File: config.mk
export PLATFORM = ihp-sg13g2
export DESIGN_NAME = usb_tx_pkt
export DESIGN_NICKNAME = d
export VERILOG_FILES = /design/src/rtl/usb_tx_pkt_pkg.sv /design/src/rtl/usb_tx_pkt_crc16.sv /design/src/rtl/usb_tx_pkt.sv
export SDC_FILE = /design/constraint.sdc
export NUM_CORES = 1
export LEC_CHECK = 0
export BUFFER_PORTS_ARGS = -buffer_cell sg13g2_buf_2
export CAP_MARGIN = 20
export CORE_MARGIN = 24
export CORE_UTILIZATION = 60
export CTS_CLUSTER_SIZE = 6
export DETAILED_ROUTE_END_ITERATION = 8
export GPL_ROUTABILITY_DRIVEN = 0
export PLACE_DENSITY_LB_ADDON = 0.08
export SYNTH_ARGS = -nofsm -noshare
export SYNTH_HDL_FRONTEND = slang
export SYNTH_SLANG_ARGS = --single-unit
File: constraint.sdc
create_clock -name clk -period 1.8 [get_ports clk]
set_input_delay 0.18 -clock clk [delete_from_list [all_inputs] [get_ports clk]]
set_output_delay 0.18 -clock clk [all_outputs]
set_load 0.02 [all_outputs]
File: src/rtl/usb_tx_pkt_pkg.sv
// Shared types for the USB low-speed transmit packet path: PID codes, CRC16 constants,
// encoder state enum and a byte-wide reflected CRC16 step function.
// Imported by usb_tx_pkt and usb_crc16 (the latter is reused by the receive path).
package usb_tx_pkt_pkg;

  typedef enum logic [3:0] {
    PID_DATA0 = 4'b0011,
    PID_DATA1 = 4'b1011,
    PID_ACK   = 4'b0010,
    PID_NAK   = 4'b1010,
    PID_STALL = 4'b1110
  } pid_e;

  // Generator polynomial x^16+x^15+x^2+1; bits go out LSB-first, so the
  // shift register runs in the reflected form.
  localparam logic [15:0] CRC16_POLY      = 16'h8005;
  localparam logic [15:0] CRC16_POLY_REFL = 16'hA001;
  localparam logic [15:0] CRC16_INIT      = 16'hFFFF;

  typedef enum logic [2:0] {
    ST_IDLE,
    ST_PID,
    ST_DATA,
    ST_CRC_LO,
    ST_CRC_HI,
    ST_GUARD
  } state_e;

  // DATA0 and DATA1 differ only in bit 3.
  function automatic logic is_data_pid(input logic [3:0] pid);
    return (pid[2:0] == PID_DATA0[2:0]);
  endfunction

  // One payload byte folded into the reflected CRC16, LSB first.
  function automatic logic [15:0] crc16_byte(input logic [15:0] crc, input logic [7:0] data);
    logic [15:0] c;
    c = crc ^ {8'h00, data};
    for (int i = 0; i < 8; i++) begin
      c = c[0] ? ((c >> 1) ^ CRC16_POLY_REFL) : (c >> 1);
    end
    return c;
  endfunction

endpackage

File: src/rtl/usb_tx_pkt_crc16.sv
// usb_crc16: byte-wide USB CRC16 (reflected 0xA001, init 0xFFFF) with state register.
// clear has priority over en; crc_nxt_o is the combinational value after folding data_i.
// Register output is updated one cycle after en; reused by the receive path.
module usb_crc16
  import usb_tx_pkt_pkg::*;
(
  input  logic        clk,
  input  logic        reset,
  input  logic        clear_i,
  input  logic        en_i,
  input  logic [7:0]  data_i,
  output logic [15:0] crc_o,
  output logic [15:0] crc_nxt_o
);

  logic [15:0] crc_q, crc_d;

  // Next CRC: clear reloads the init value, en folds in one byte.
  always_comb begin
    crc_nxt_o = crc16_byte(crc_q, data_i);
    crc_d     = crc_q;
    if (clear_i) begin
      crc_d = CRC16_INIT;
    end else if (en_i) begin
      crc_d = crc_nxt_o;
    end
  end

  // CRC state register.
  always_ff @(posedge clk or negedge reset) begin
    if (!reset) begin
      crc_q <= CRC16_INIT;
    end else begin
      crc_q <= crc_d;
    end
  end

  assign crc_o = crc_q;

endmodule

File: src/rtl/usb_tx_pkt.sv
// usb_tx_pkt: USB low-speed packet encoder (PID / payload / CRC16 bytes to the serializer).
// Latency: PID on tx_data one cycle after pkt_start; payload bytes land 2 cycles after tx_ready.
// Backpressure: each byte is held with tx_valid until a tx_ready pulse; USB_TX_PKT_TOGGLE_EN adds the data-toggle bit.
module usb_tx_pkt
  import usb_tx_pkt_pkg::*;
#(
  parameter int unsigned GUARD_CYCLES = 224
) (
  input  logic       clk,
  input  logic       reset,
`ifdef USB_TX_PKT_TOGGLE_EN
  input  logic       toggle_adv,
  input  logic       toggle_clr,
`endif
  input  logic       pkt_start,
  input  logic [3:0] pkt_pid,
  input  logic [3:0] pkt_len,
  output logic [2:0] pl_addr,
  input  logic [7:0] pl_rdata,
  output logic [7:0] tx_data,
  output logic       tx_valid,
  input  logic       tx_ready,
  output logic       busy,
  output logic       pkt_done
);

  // busy drops on the cycle the counter reaches this value (counter starts at 1).
  localparam logic [15:0] GUARD_LAST = 16'(GUARD_CYCLES - 1);

  state_e      state_q, state_d;
  logic [3:0]  pid_q, pid_d;
  logic [3:0]  len_q, len_d;
  logic [3:0]  idx_q, idx_d;
  logic        fetch_q, fetch_d;
  logic [7:0]  tx_data_q, tx_data_d;
  logic        tx_valid_q, tx_valid_d;
  logic [2:0]  pl_addr_q, pl_addr_d;
  logic        busy_q, busy_d;
  logic        done_q, done_d;
  logic [15:0] gcnt_q, gcnt_d;

  logic        crc_clear, crc_en;
  logic [15:0] crc, crc_nxt;
  logic [3:0]  start_pid, start_len;

`ifdef USB_TX_PKT_TOGGLE_EN
  logic toggle_q, toggle_d;

  // Data toggle: clear wins over advance.
  always_comb begin
    toggle_d = toggle_q;
    if (toggle_clr) begin
      toggle_d = 1'b0;
    end else if (toggle_adv) begin
      toggle_d = ~toggle_q;
    end
  end

  // Toggle register.
  always_ff @(posedge clk or negedge reset) begin
    if (!reset) begin
      toggle_q <= 1'b0;
    end else begin
      toggle_q <= toggle_d;
    end
  end

  assign start_pid = is_data_pid(pkt_pid) ? {toggle_q, pkt_pid[2:0]} : pkt_pid;
`else
  assign start_pid = pkt_pid;
`endif

  assign start_len = (pkt_len > 4'd8) ? 4'd8 : pkt_len;

  usb_crc16 u_crc (
    .clk       (clk),
    .reset     (reset),
    .clear_i   (crc_clear),
    .en_i      (crc_en),
    .data_i    (tx_data_q),
    .crc_o     (crc),
    .crc_nxt_o (crc_nxt)
  );

  // Next-state and output logic. In DATA, fetch_q marks the cycle where pl_rdata
  // holds the byte addressed during the tx_ready cycle and is loaded into tx_data.
  always_comb begin
    state_d    = state_q;
    pid_d      = pid_q;
    len_d      = len_q;
    idx_d      = idx_q;
    fetch_d    = fetch_q;
    tx_data_d  = tx_data_q;
    tx_valid_d = tx_valid_q;
    pl_addr_d  = pl_addr_q;
    busy_d     = busy_q;
    done_d     = 1'b0;
    gcnt_d     = gcnt_q;
    crc_clear  = 1'b0;
    crc_en     = 1'b0;

    unique case (state_q)
      ST_IDLE: begin
        if (pkt_start) begin
          pid_d      = start_pid;
          len_d      = start_len;
          idx_d      = 4'd0;
          fetch_d    = 1'b0;
          pl_addr_d  = 3'd0;
          tx_data_d  = {~start_pid, start_pid};
          tx_valid_d = 1'b1;
          busy_d     = 1'b1;
          crc_clear  = 1'b1;
          state_d    = ST_PID;
        end
      end
      ST_PID: begin
        if (tx_ready) begin
          if (!is_data_pid(pid_q)) begin
            tx_valid_d = 1'b0;
            gcnt_d     = 16'd1;
            state_d    = ST_GUARD;
          end else if (len_q != 4'd0) begin
            fetch_d = 1'b1;
            state_d = ST_DATA;
          end else begin
            tx_data_d = ~crc[7:0];
            state_d   = ST_CRC_LO;
          end
        end
      end
      ST_DATA: begin
        if (fetch_q) begin
          tx_data_d = pl_rdata;
          pl_addr_d = pl_addr_q + 3'd1;
          fetch_d   = 1'b0;
        end else if (tx_ready) begin
          crc_en = 1'b1;
          idx_d  = idx_q + 4'd1;
          if ((idx_q + 4'd1) == len_q) begin
            tx_data_d = ~crc_nxt[7:0];
            state_d   = ST_CRC_LO;
          end else begin
            fetch_d = 1'b1;
          end
        end
      end
      ST_CRC_LO: begin
        if (tx_ready) begin
          tx_data_d = ~crc[15:8];
          state_d   = ST_CRC_HI;
        end
      end
      ST_CRC_HI: begin
        if (tx_ready) begin
          tx_valid_d = 1'b0;
          gcnt_d     = 16'd1;
          state_d    = ST_GUARD;
        end
      end
      ST_GUARD: begin
        if (gcnt_q == GUARD_LAST) begin
          busy_d  = 1'b0;
          done_d  = 1'b1;
          state_d = ST_IDLE;
        end else begin
          gcnt_d = gcnt_q + 16'd1;
        end
      end
      default: begin
        state_d = ST_IDLE;
      end
    endcase
  end

  // State and output registers; reset drops the packet immediately.
  always_ff @(posedge clk or negedge reset) begin
    if (!reset) begin
      state_q    <= ST_IDLE;
      pid_q      <= 4'd0;
      len_q      <= 4'd0;
      idx_q      <= 4'd0;
      fetch_q    <= 1'b0;
      tx_data_q  <= 8'h00;
      tx_valid_q <= 1'b0;
      pl_addr_q  <= 3'd0;
      busy_q     <= 1'b0;
      done_q     <= 1'b0;
      gcnt_q     <= 16'd0;
    end else begin
      state_q    <= state_d;
      pid_q      <= pid_d;
      len_q      <= len_d;
      idx_q      <= idx_d;
      fetch_q    <= fetch_d;
      tx_data_q  <= tx_data_d;
      tx_valid_q <= tx_valid_d;
      pl_addr_q  <= pl_addr_d;
      busy_q     <= busy_d;
      done_q     <= done_d;
      gcnt_q     <= gcnt_d;
    end
  end

  assign tx_data  = tx_data_q;
  assign tx_valid = tx_valid_q;
  assign pl_addr  = pl_addr_q;
  assign busy     = busy_q;
  assign pkt_done = done_q;

endmodule
# After elaboration in Yosys (flattened, before gate mapping)
# Cells that the tools add are included.
# Widths: inputs -> output; s select.
# op_classes
muxes	65
n_lt_le_gt_ge	1
n_bitwise	13
n_addsub	3
n_eq_ne	24
reduce_logical	18
# op_table
op	count
$mux 16	14
$mux 8	8
$pmux 16 s3	1
$mux 3	11
$pmux 8 s4	1
$ne 2x2->1 const B	14
$not 2->3	8
$not 8->8	3
$mux 1	20
$pmux 3 s6	1
$add 16x1->16 const B	1
$eq 16x8->1 const B	1
$mux 4	4
$reduce_and 8->1	2
$xor 16x8->16	1
$reduce_and 5->1	3
$eq 3x2->1 const B	3
$reduce_bool 3->1	3
$pmux 4 s2	1
$reduce_bool 4->1	2
$eq 3x3->1 const B	2
$ne 3x3->1 const B	2
$pmux 1 s3	2
$pmux 3 s2	1
12 further kinds	15
# totals
regBits	61
output_inout_bits	14

# Longest topological paths before layout
# Gate-level depths: netlist (run 1).
# depth
word_depth	22
ltp_mapped	11
mapped_depth_nobuf	6

# Modules after synthesis
# A second synthesis (run 1) with hierarchy kept.
# hier_totals
cells_unflattened	416
hier_area_um2	6464.3
# by_module_without_submodules
mod	area_each_um2	instances	seq_area_each_um2	cells_each
usb_tx_pkt	4762.4	1	2204.5	298
usb_crc16	1701.9	1	783.8	118

# Worst setup path after synthesis (run 1)
# OpenSTA, ideal clock, no wires.
# synth_path
path_type	reg2reg
start	reg gcnt_q[0]
end	reg gcnt_q[14]
path_stages_with_launch	12
setup_slack_ps	470
required_ps	1671
t_arrival_ps	1201
period_less_slack_ps	1330
path_cell_list	dfrbpq_1 -> buf_8 -> and4_1 -> buf_8 -> and2_1 -> buf_8 -> nand4_1 -> o21ai_1 -> buf_2 -> buf_8 -> o21ai_1 -> o21ai_1
# synth_via
elab_chain_len	3
word_cells_on_any_way	6
# synth_lines
item	line_no	text
start, declared	usb_tx_pkt.sv:40	logic [15:0] gcnt_q, gcnt_d;
start signal, assigned	usb_tx_pkt.sv:201	gcnt_q <= gcnt_d;
$add 16x1->16 / $eq 16x8->1 (equally long branches)	usb_tx_pkt.sv:167, usb_tx_pkt.sv:162	
$mux 16 / $ne 2x2->1 (equally long branches)	n/a	
$pmux 16 s3 / $reduce_and 5->1 (equally long branches)	n/a	
# Several ways; a longest one is shown, not always the timed one. The select of a mux whose other input is x is not followed.
# A chain may end at the register's enable or synchronous reset.

# Final worst setup path (run 1)
# Ends and elaborated chain as after synthesis.

==> key figures, run 1 <==
Synth
  • Most common cell in the synthesized netlist: o21ai_1
  • Seq/Total Area, Yosys: 43.74%
  • Mapped cell area: 6833 um2
  • Syn Inst Count: 445
  • Cell variety after synth: 29
  • Yosys reg bits: 61
  • Avg Synthesized Cell Area: 15.36 um2
  • Ys flop type: dfrbpq_1
  • Cell accounting for the most synthesized area: dfrbpq_1
  • Ys Warns: 1
  • Top post-synthesis cells by area: dfrbpq_1 44%, o21ai_1 9.3%, nand3_1 5.7%
  • Top cell type's share of synthesized area: 43.74%
  • Post-Syn Nets: 465
  • Most frequent cells after synthesis: 70 x o21ai_1, 61 x dfrbpq_1, 43 x nand3_1

Drt
  • Initial DRT Pass Iterations: 4
  • ANT nets after route: 0
  • Final WL: 13010 um
  • Vias after detailed routing: 3326
  • Metal2 WL: 6517 um
  • Metal3 WL: 6008 um
  • DR vias/cell: 6.612
  • DRC violations left: 0
  • Routed wire per std cell: 25.87 um
  • Metal4 Routed Length: 486 um
  • DR iter-0 viols: 210

Clock network
  • H-tree depth: 4
  • Total CTS buffers: 17
  • Clk buf depth: 2
  • Clock root buffer: buf_4
  • Post-cts resize count: 0
  • Post-CTS setup buffer count: 0
  • Skew-Pair Late Insertion Delay: 0.33 ns
  • CTS tree: done
  • CTS sink cnt: 61
  • Worst-path clk slew: 0.03 ns
  • Hold_buf cts: 0

Power
  • P per Cell Area: 400.1 nW/um2
  • Power after layout: 2.986 mW
  • VDD IR max: 5.265 mV
  • Leakage power: 255.1 nW

Place
  • Port Buffers: 33
  • Detail Placement HPWL: 9881 um

Worst setup path
  • CP required: 2.00 ns
  • CP peak stage delay: 0.25 ns
  • CP delay by family, top: simple AND/OR/NAND/NOR gates
  • Worst setup EP type: flop
  • Kind of critical path: reg2reg
  • Worst Setup Start Kind: flop
  • Slowest stage cell, crit path: dfrbpq_1
  • Worst-path cell chain: and4_1 -> and2_1 -> nand4_1 -> o21ai_1 -> buf_1 -> o21ai_1 -> o21ai_1
  • Crit path arrival time: 1.79 ns
  • Critical path buffers and inverters: 1
  • CP Max Fanout: 8
  • CP most frequent cell: o21ai_1

Global route
  • Overflow after GRT: 0
  • Vias in the first global route: 3358
  • Largest net degree at the start of global routing: 17
  • Initial antenna violation count: 0
  • Total GRT Usage: 7.694%
  • Global-route wire length before repair: 21280 um

Cells and area
  • Share of cells above drive strength 1: 11.13%
  • Seq. cell area: 2988 um2
  • Area growth, synth to finish: 9.214%
  • Filler Cells Inserted: 539
  • Number of nets in the layout: 522
  • Multi-input logic area: 3346 um2
  • N_diodes: 0

Floorplanning
  • Die Y: 154.7 um
  • Initial core utilization: 62.83%
  • Num rows: 27
  • Die width: 154.7 um
  • Tap cells: 0
  • Die area: 23940 um2
  • Core ar.: 10880 um2
  • Ports: 34

STA
  • RSZ-0062 raised after global routing: false
  • Max-fanout violation count: 1
  • Worst slew pin tran: 0.3852 ns
  • Layout Skew: 0.003308 ns
  • Final setup fails: 0
  • Fin. max-slew vios: 0
  • Fmax: 0.6275 GHz
  • Slew margin rel.: 84.64%
  • Crit path time final: 1.594 ns
  • Final hold violations: 0
  • Period utilisation layout: 88.53%
  • Post-Route Setup TNS: 0 ns

Status
  • Failing checks: max-fanout violations
  • Status: complete, but fails checks

Job
  • MaxCap Viol Count: 0

Min path
  • Hold crit path type: in2reg
[layout by cell type, fill, tap and decap left out, drive strengths merged]
cell type  instances
a21o               4
a21oi             25
a221oi             9
a22oi              9
and2               8
and3               3
and4               3
buf               91
dfrbpq            61
inv               25
mux2              19
nand2             29
nand2b            12
nand3             43
nand3b             3
nand4              4
nor2              28
nor2b              7
nor3               6
nor4               8
o21ai             70
or2                4
or3                1
xnor2             21
xor2              10
[area by class of cell]
type	instances	share of cell area, %
repair buffers	74	8.048
clock buffers	17	5.252
clock inverters	3	0.2188
flip-flops and latches	61	40.04
inverters	22	1.605
multi-input cells	326	44.83
[stage by stage]
step	instance area (um2)	std cells	setup WS, ns	hold WS, ns	utilization, %
detailed placement	7054	483	0.2527	0.2830	64.86
CTS	7463	503	0.2291	0.01078	68.62
global placement	7054	483	0.2898	0.2779	64.86
floorplan	6833	445	0.4701	0.2627	-
finish	7463	503	0.2064	0.02782	68.62
global route	7463	503	0.07394	0.01003	68.62
[power breakdown]
group | internal [mW] | switching (mW) | total (mW)
sequential | 1.78 | 0.00558 | 1.79
clock | 0.673 | 0.387 | 1.06
combinational | 0.0582 | 0.0786 | 0.137
[worst register-to-register path, stage delays in order (launching register included)]
cell      delay (ns)
dfrbpq_1        0.25
and4_1          0.24
and2_1          0.17
nand4_1         0.19
o21ai_1         0.23
buf_1           0.23
o21ai_1         0.11
o21ai_1         0.05
[sequential cells by signal, summed over array words and instances, names as in the netlist]
name / cells
busy: 1
fetch_q: 1
gcnt_q: 16
idx_q: 4
len_q: 4
pid_q: 3
pkt_done: 1
pl_addr: 3
state_q: 3
tx_data: 8
tx_valid: 1
u_crc.crc_o: 16
[cells by family after synthesis]
kind of cell / after synthesis / share of synthesized area (%)
and+or+nand+nor: 159 / 20.53
AOI/OAI and AO/OA: 117 / 16.70
DFF: 61 / 43.74
buffers and inverters: 58 / 7.303
xor gates and xnor gates: 31 / 6.586
muxes: 19 / 5.152
[final timing paths]
path	cells after the start	slack, ns	end	startpoint
worst min-delay path	3	0.03	len_q[2]	pkt_len[2]
min in group asynchronous	1	0.09	gcnt_q[15]	reset
worst max register to register	7	0.21	gcnt_q[14]	gcnt_q[0]
max in group asynchronous	3	1.15	tx_data[7]	reset
worst min register to register	2	0.29	pid_q[1]	pid_q[1]
worst max-delay path	7	0.21	gcnt_q[14]	gcnt_q[0]
[per-layer routing]
layer / GRT usage, % / vias to the layer above / part of all wire, %
Metal1: - / 1722 / -
Metal2: 18.20 / 1511 / 50
Metal5: 0 / - / 0
Metal3: 12.62 / 93 / 46
Metal4: 0.6276 / 0 / 3.7
(Power assumes the default switching activity.)
==> inputs of run 2 (changes only) <==
--- a/config.mk
+++ b/config.mk
@@ -12,7 +12,7 @@
 export CTS_CLUSTER_SIZE = 6
 export DETAILED_ROUTE_END_ITERATION = 8
 export GPL_ROUTABILITY_DRIVEN = 0
-export PLACE_DENSITY_LB_ADDON = 0.08
+export PLACE_DENSITY = 0.85
 export SYNTH_ARGS = -nofsm -noshare
 export SYNTH_HDL_FRONTEND = slang
 export SYNTH_SLANG_ARGS = --single-unit
==> key figures, run 2 (synthesis results as in run 1) <==
Floorplanning
  • Core ar.: 10880 um2 (unchanged)
  • Die width: 154.7 um (unchanged)
  • Die area: 23940 um2 (unchanged)
  • Ports: 34 (unchanged)
  • Num rows: 27 (unchanged)
  • Initial core utilization: 62.83% (unchanged)
  • Die Y: 154.7 um (unchanged)
  • Tap cells: 0 (unchanged)

Cells and area
  • Area growth, synth to finish: 9.480%
  • Most frequent cells in the layout: 70 x o21ai_1, 61 x dfrbpq_1, 43 x nand3_1
  • Seq. cell area: 2988 um2 (unchanged)
  • Most common cell after layout, fill and taps aside: o21ai_1
  • N_diodes: 0 (unchanged)
  • Share of cells above drive strength 1: 11.11% (-0.022 points)
  • Multi-input logic area: 3346 um2 (unchanged)
  • Filler Cells Inserted: 531 (-1.5%)
  • Number of nets in the layout: 523 (+0.19%)

Power
  • VDD IR max: 6.016 mV (+14%)
  • Seq pwr share: 59.9% (about the same)
  • Switching power: 0.4739 mW (+0.58%)
  • Clock Power Share: 35.5% (about the same)
  • Sw Share: 15.85% (+0.074 points)
  • Leakage power: 255.8 nW (+0.29%)
  • Comb power frac: 4.6% (about the same)
  • P per Cell Area: 399.6 nW/um2 (-0.13%)
  • Pint: 2.515 mW (about the same)

Clock network
  • Worst-path clk slew: 0.03 ns (about the same)
  • Clk buf depth: 2 (unchanged)
  • H-tree depth: 4 (unchanged)
  • Total CTS buffers: 17 (unchanged)
  • CTS sink cnt: 61 (unchanged)
  • CTS tree: done
  • Skew-Pair Late Insertion Delay: 0.33 ns (about the same)
  • Clock root buffer: buf_4
  • Post-CTS setup buffer count: 0 (unchanged)
  • Hold_buf cts: 0 (unchanged)
  • Post-cts resize count: 0 (unchanged)

Worst setup path
  • Crit path arrival time: 1.75 ns (-0.04 ns)
  • Worst Setup Start Kind: flop
  • CP required: 2.01 ns (about the same)
  • Kind of critical path: reg2reg
  • Worst setup EP type: flop
  • CP Max Fanout: 7 (-1)

STA
  • RSZ-0062 raised after global routing: false
  • Final hold violations: 0 (unchanged)
  • Crit path time final: 1.539 ns (-0.05438 ns)
  • Fmax: 0.6497 GHz (+3.5%)
  • Worst slew pin tran: 0.4414 ns (+0.05626 ns)
  • Period utilisation layout: 85.51% (-3.0 points)
  • Setup ws final: 0.2608 ns (+0.05438 ns)
  • Layout Skew: 0.004216 ns (+0.0009076 ns)
  • Final setup fails: 0 (unchanged)
  • Slew margin rel.: 82.40% (-2.2 points)
  • Post-Route Setup TNS: 0 ns (unchanged)
  • Fin. max-slew vios: 0 (unchanged)
  • Max-fanout violation count: 1 (unchanged)

Drt
  • ANT nets after route: 0 (unchanged)
  • Initial DRT Pass Iterations: 4 (unchanged)
  • Final WL: 13120 um (+0.82%)
  • Routed wire per std cell: 26.03 um (+0.62%)
  • DR iter-0 viols: 298 (+42%)
  • Vias after detailed routing: 3521 (+5.9%)
  • Metal2 WL: 6826 um (+4.7%)
  • Metal3 WL: 5471 um (-8.9%)
  • DRC violations left: 0 (unchanged)
  • Metal4 Routed Length: 792 um (+63%)
  • DR vias/cell: 6.986 (+5.7%)

Place
  • Port Buffers: 33 (unchanged)
  • Detail Placement HPWL: 9928 um (+0.48%)
  • Pre-CTS setup slack: 0.3148 ns (+0.06204 ns)

Global route
  • Vias in the first global route: 3367 (+0.27%)
  • Largest net degree at the start of global routing: 17 (unchanged)
  • Global-route wire length before repair: 21110 um (-0.81%)
  • Initial antenna violation count: 0 (unchanged)
  • Total GRT Usage: 7.665% (-0.029 points)
  • Overflow after GRT: 0 (unchanged)

Job
  • MaxCap Viol Count: 0 (unchanged)

Status
  • Status: complete, but fails checks
  • Failing checks: max-fanout violations

Min path
  • Hold crit path type: in2reg
==> run 2: cell types whose count changed in the layout (fill, tap and decap cells not counted) <==
cell	delta
buf_2	-2
buf_4	+2
buf_1	+1
==> run 2: cell type report <==
class,count,share of cell area [%]
inverters,22,1.601
clock buffers,17,5.239
clock inverters,3,0.2183
multi-input cells,326,44.72
repair buffers,75,8.271
flip-flops and latches,61,39.95
==> run 2: routing by layer <==
metal   part of all wire, %  global-route usage [%]  up-vias
Metal1                    -                       -     1719
Metal2                   52                   20.31     1635
Metal3                   42                   11.29      163
Metal4                  6.0                  0.1141        4
Metal5                 0.21                       0        -
==> run 2: worst max-delay path: stages (launching register included) <==
cell and delay [ns]:
dfrbpq_1 0.24, nand2b_1 0.25, nor4_1 0.41, nand3_1 0.18
mux2_2 0.17, and4_1 0.09, a22oi_1 0.07
==> run 2: path summary, 6_finish.rpt <==
check	startpoint	endpoint	slack [ns]	cells past startpoint
max in group asynchronous	reset	tx_data[7]	1.22	3
hold / removal	pkt_len[0]	len_q[0]	0.03	3
setup reg to reg	state_q[2]	tx_data[0]	0.26	6
hold reg to reg	pid_q[1]	pid_q[1]	0.29	2
min in group asynchronous	reset	len_q[0]	0.25	2
setup / recovery	state_q[2]	tx_data[0]	0.26	6
==> run 2: stage by stage <==
step | std cells | hold WS, ns | util [%] | power, mW | cell area (um2)
detailed placement | 484 | 0.2773 | 65.03 | 1.941 | 7073
finish | 504 | 0.02653 | 68.79 | 2.989 | 7481
global route | 504 | 0.01518 | 68.79 | 3.069 | 7481
global placement | 484 | 0.2739 | 65.03 | 1.938 | 7073
floorplan | 445 | 0.2627 | - | 1.883 | 6833
CTS | 504 | 0.01096 | 68.79 | 2.998 | 7481
==> run 2: power by group through the flow <==
stage	combinational [mW]	sequential, mW	clock [mW]
floorplan	0.0735	1.81	0
global placement	0.132	1.81	0
detailed placement	0.135	1.81	0
CTS	0.138	1.79	1.07
global route	0.152	1.79	1.13
finish	0.138	1.79	1.06
==> inputs of run 3 (changes only) <==
==> constraint.sdc (replaced) <==
create_clock -name clk -period 1.7 [get_ports clk]
set_input_delay 0.17 -clock clk [delete_from_list [all_inputs] [get_ports clk]]
set_output_delay 0.17 -clock clk [all_outputs]
set_load 0.02 [all_outputs]
==> key figures, run 3 (synthesis results as in run 1) <==
Worst setup path
  • R2r endpoint: u_crc.crc_o[14]
  • Worst R2R Path Depth: 6 (unchanged)
  • R2r startpoint: tx_data[3]
  • CP required: 1.91 ns (-0.10 ns)
  • Kind of critical path: reg2reg
  • Worst Setup Start Kind: flop
  • Worst setup EP type: flop
  • R2R setup slack: 0.19 ns (-0.08 ns)
  • CP Max Fanout: 6 (-1)
  • Crit path arrival time: 1.72 ns (-0.03 ns)

Power
  • VDD IR max: 3.200 mV (-47%)
  • P per Cell Area: 420.3 nW/um2 (+5.2%)
  • Leakage power: 253.9 nW (-0.74%)

Floorplanning
  • Num rows: 27 (unchanged)
  • Tap cells: 0 (unchanged)
  • Initial core utilization: 62.83% (unchanged)
  • Die Y: 154.7 um (unchanged)
  • Ports: 34 (unchanged)
  • Core ar.: 10880 um2 (unchanged)
  • Die area: 23940 um2 (unchanged)
  • Die width: 154.7 um (unchanged)

Drt
  • Vias after detailed routing: 3427 (-2.7%)
  • ANT nets after route: 0 (unchanged)
  • Metal3 WL: 5429 um (-0.77%)
  • DRC violations left: 0 (unchanged)
  • Metal2 WL: 6639 um (-2.7%)
  • DR iter-0 viols: 259 (-13%)
  • DR vias/cell: 6.759 (-3.2%)
  • Metal4 Routed Length: 935 um (+18%)
  • Initial DRT Pass Iterations: 4 (unchanged)
  • Final WL: 13030 um (-0.67%)
  • Routed wire per std cell: 25.70 um (-1.3%)

Cells and area
  • Share of cells above drive strength 1: 11.05% (-0.066 points)
  • N_diodes: 0 (unchanged)
  • Final Non-Filler Cells: 507 (+0.60%)
  • Most common cell after layout, fill and taps aside: o21ai_1
  • Finished Cell Area: 7506 um2 (+0.34%)
  • Number of nets in the layout: 526 (+0.57%)
  • Area growth, synth to finish: 9.851%
  • Most frequent cells in the layout: 70 x o21ai_1, 61 x dfrbpq_1, 43 x nand3_1

Clock network
  • Skew-Pair Late Insertion Delay: 0.32 ns (about the same)
  • Post-CTS setup buffer count: 0 (unchanged)
  • Clock root buffer: buf_4
  • CTS sink cnt: 61 (unchanged)
  • Worst-path clk slew: 0.03 ns (about the same)
  • H-tree depth: 4 (unchanged)
  • Clk buf depth: 2 (unchanged)
  • Total CTS buffers: 17 (unchanged)
  • CTS tree: done

Global route
  • Vias in the first global route: 3328 (-1.2%)
  • Initial antenna violation count: 0 (unchanged)
  • Global-route wire length before repair: 20820 um (-1.4%)
  • Overflow after GRT: 0 (unchanged)
  • Largest net degree at the start of global routing: 17 (unchanged)
  • Total GRT Usage: 7.548% (-0.12 points)

Min path
  • Hold path start: pkt_len[1]
  • Hold path endpoint: len_q[1]
  • Hold Path Depth: 3 (unchanged)
  • Hold crit path type: in2reg

STA
  • Post-Route Setup TNS: 0 ns (unchanged)
  • Fmax: 0.6601 GHz (+1.6%)
  • Final setup fails: 0 (unchanged)
  • Worst slew pin tran: 0.3611 ns (-0.08029 ns)
  • Final hold violations: 0 (unchanged)
  • Setup ws final: 0.1851 ns (-0.07566 ns)
  • Slew margin rel.: 85.60% (+3.2 points)
  • Crit path time final: 1.515 ns (-0.02434 ns)
  • Max-fanout violation count: 1 (unchanged)
  • Layout Skew: 0.003040 ns (-0.001176 ns)
  • RSZ-0062 raised after global routing: false
  • Fin. max-slew vios: 0 (unchanged)
  • Period utilisation layout: 89.11% (+3.6 points)

Place
  • Cells after DPL: 486 (+0.41%)
  • Detail Placement HPWL: 10150 um (+2.3%)
  • Area after DPL: 7082 um2 (+0.13%)
  • Port Buffers: 33 (unchanged)
  • Pre-CTS setup slack: 0.2185 ns (-0.09627 ns)

Job
  • MaxCap Viol Count: 0 (unchanged)

Status
  • Failing checks: max-fanout violations
  • Status: complete, but fails checks
==> run 3: cell types whose count changed in the layout (fill, tap and decap cells not counted), sizes merged <==
cell	change
buf	+2
dlygate4sd3	+1
==> run 3: how the worst max path moves through the flow <==
stage / startpoint / endpoint / slack (ns) / cells past startpoint
finish: tx_data[3] / u_crc.crc_o[14] / 0.19 / 6
global route: gcnt_q[0] / gcnt_q[15] / 0.06 / 7
CTS: tx_data[1] / u_crc.crc_o[14] / 0.19 / 6
detailed placement: tx_data[1] / u_crc.crc_o[14] / 0.22 / 6
global placement: tx_data[1] / u_crc.crc_o[14] / 0.26 / 6
floorplan: gcnt_q[0] / gcnt_q[14] / 0.37 / 11
==> run 3: cell type report <==
cell class / instances / area [um2]
Clock buffer: 17 / 391.9
Fill cell: 523 / 3369
Sequential cell: 61 / 2988
Clock inverter: 3 / 16.33
Timing Repair Buffer: 78 / 644.1
Multi-Input combinational cell: 326 / 3346
Inverter: 22 / 119.8
==> run 3: per-stage QoR <==
| stage | power [mW] | hold slack, ns | utilization [%] |
|---|---|---|---|
| final | 3.155 | 0.03027 | 69.02 |
| after detailed placement | 2.056 | 0.2870 | 65.12 |
| after floorplan | 1.993 | 0.2627 | - |
| after global routing | 3.247 | 0.005746 | 69.02 |
| after global placement | 2.052 | 0.2747 | 65.12 |
| after CTS | 3.171 | 0.01222 | 68.87 |
==> run 3: critical path, stage by stage (launching register included) <==
cell,delay (ns)
dfrbpq_1,0.21
xnor2_1,0.18
xnor2_1,0.22
xnor2_1,0.35
xnor2_1,0.22
xor2_1,0.16
o21ai_1,0.06
==> run 3: repair_timing <==
| item | CTS | global route |
|---|---|---|
| hold buffers | 0 | 1 |
| resized for setup | 0 | 0 |
| hold endpoints to repair | 0 | 1 |
==> run 3: report_power, final <==
part           internal [mW]  switching [mW]
Clock                  0.712           0.403
Sequential              1.89         0.00631
Combinational         0.0632          0.0821
Total                   2.66           0.491
==> run 3: per-layer routing <==
layer / vias up / global-route usage [%] / part of all wire, %
Metal1: 1716 / - / -
Metal2: 1561 / 19.30 / 51
Metal3: 147 / 11.40 / 42
Metal4: 3 / 0.4374 / 7.2
Metal5: - / 0 / 0.20
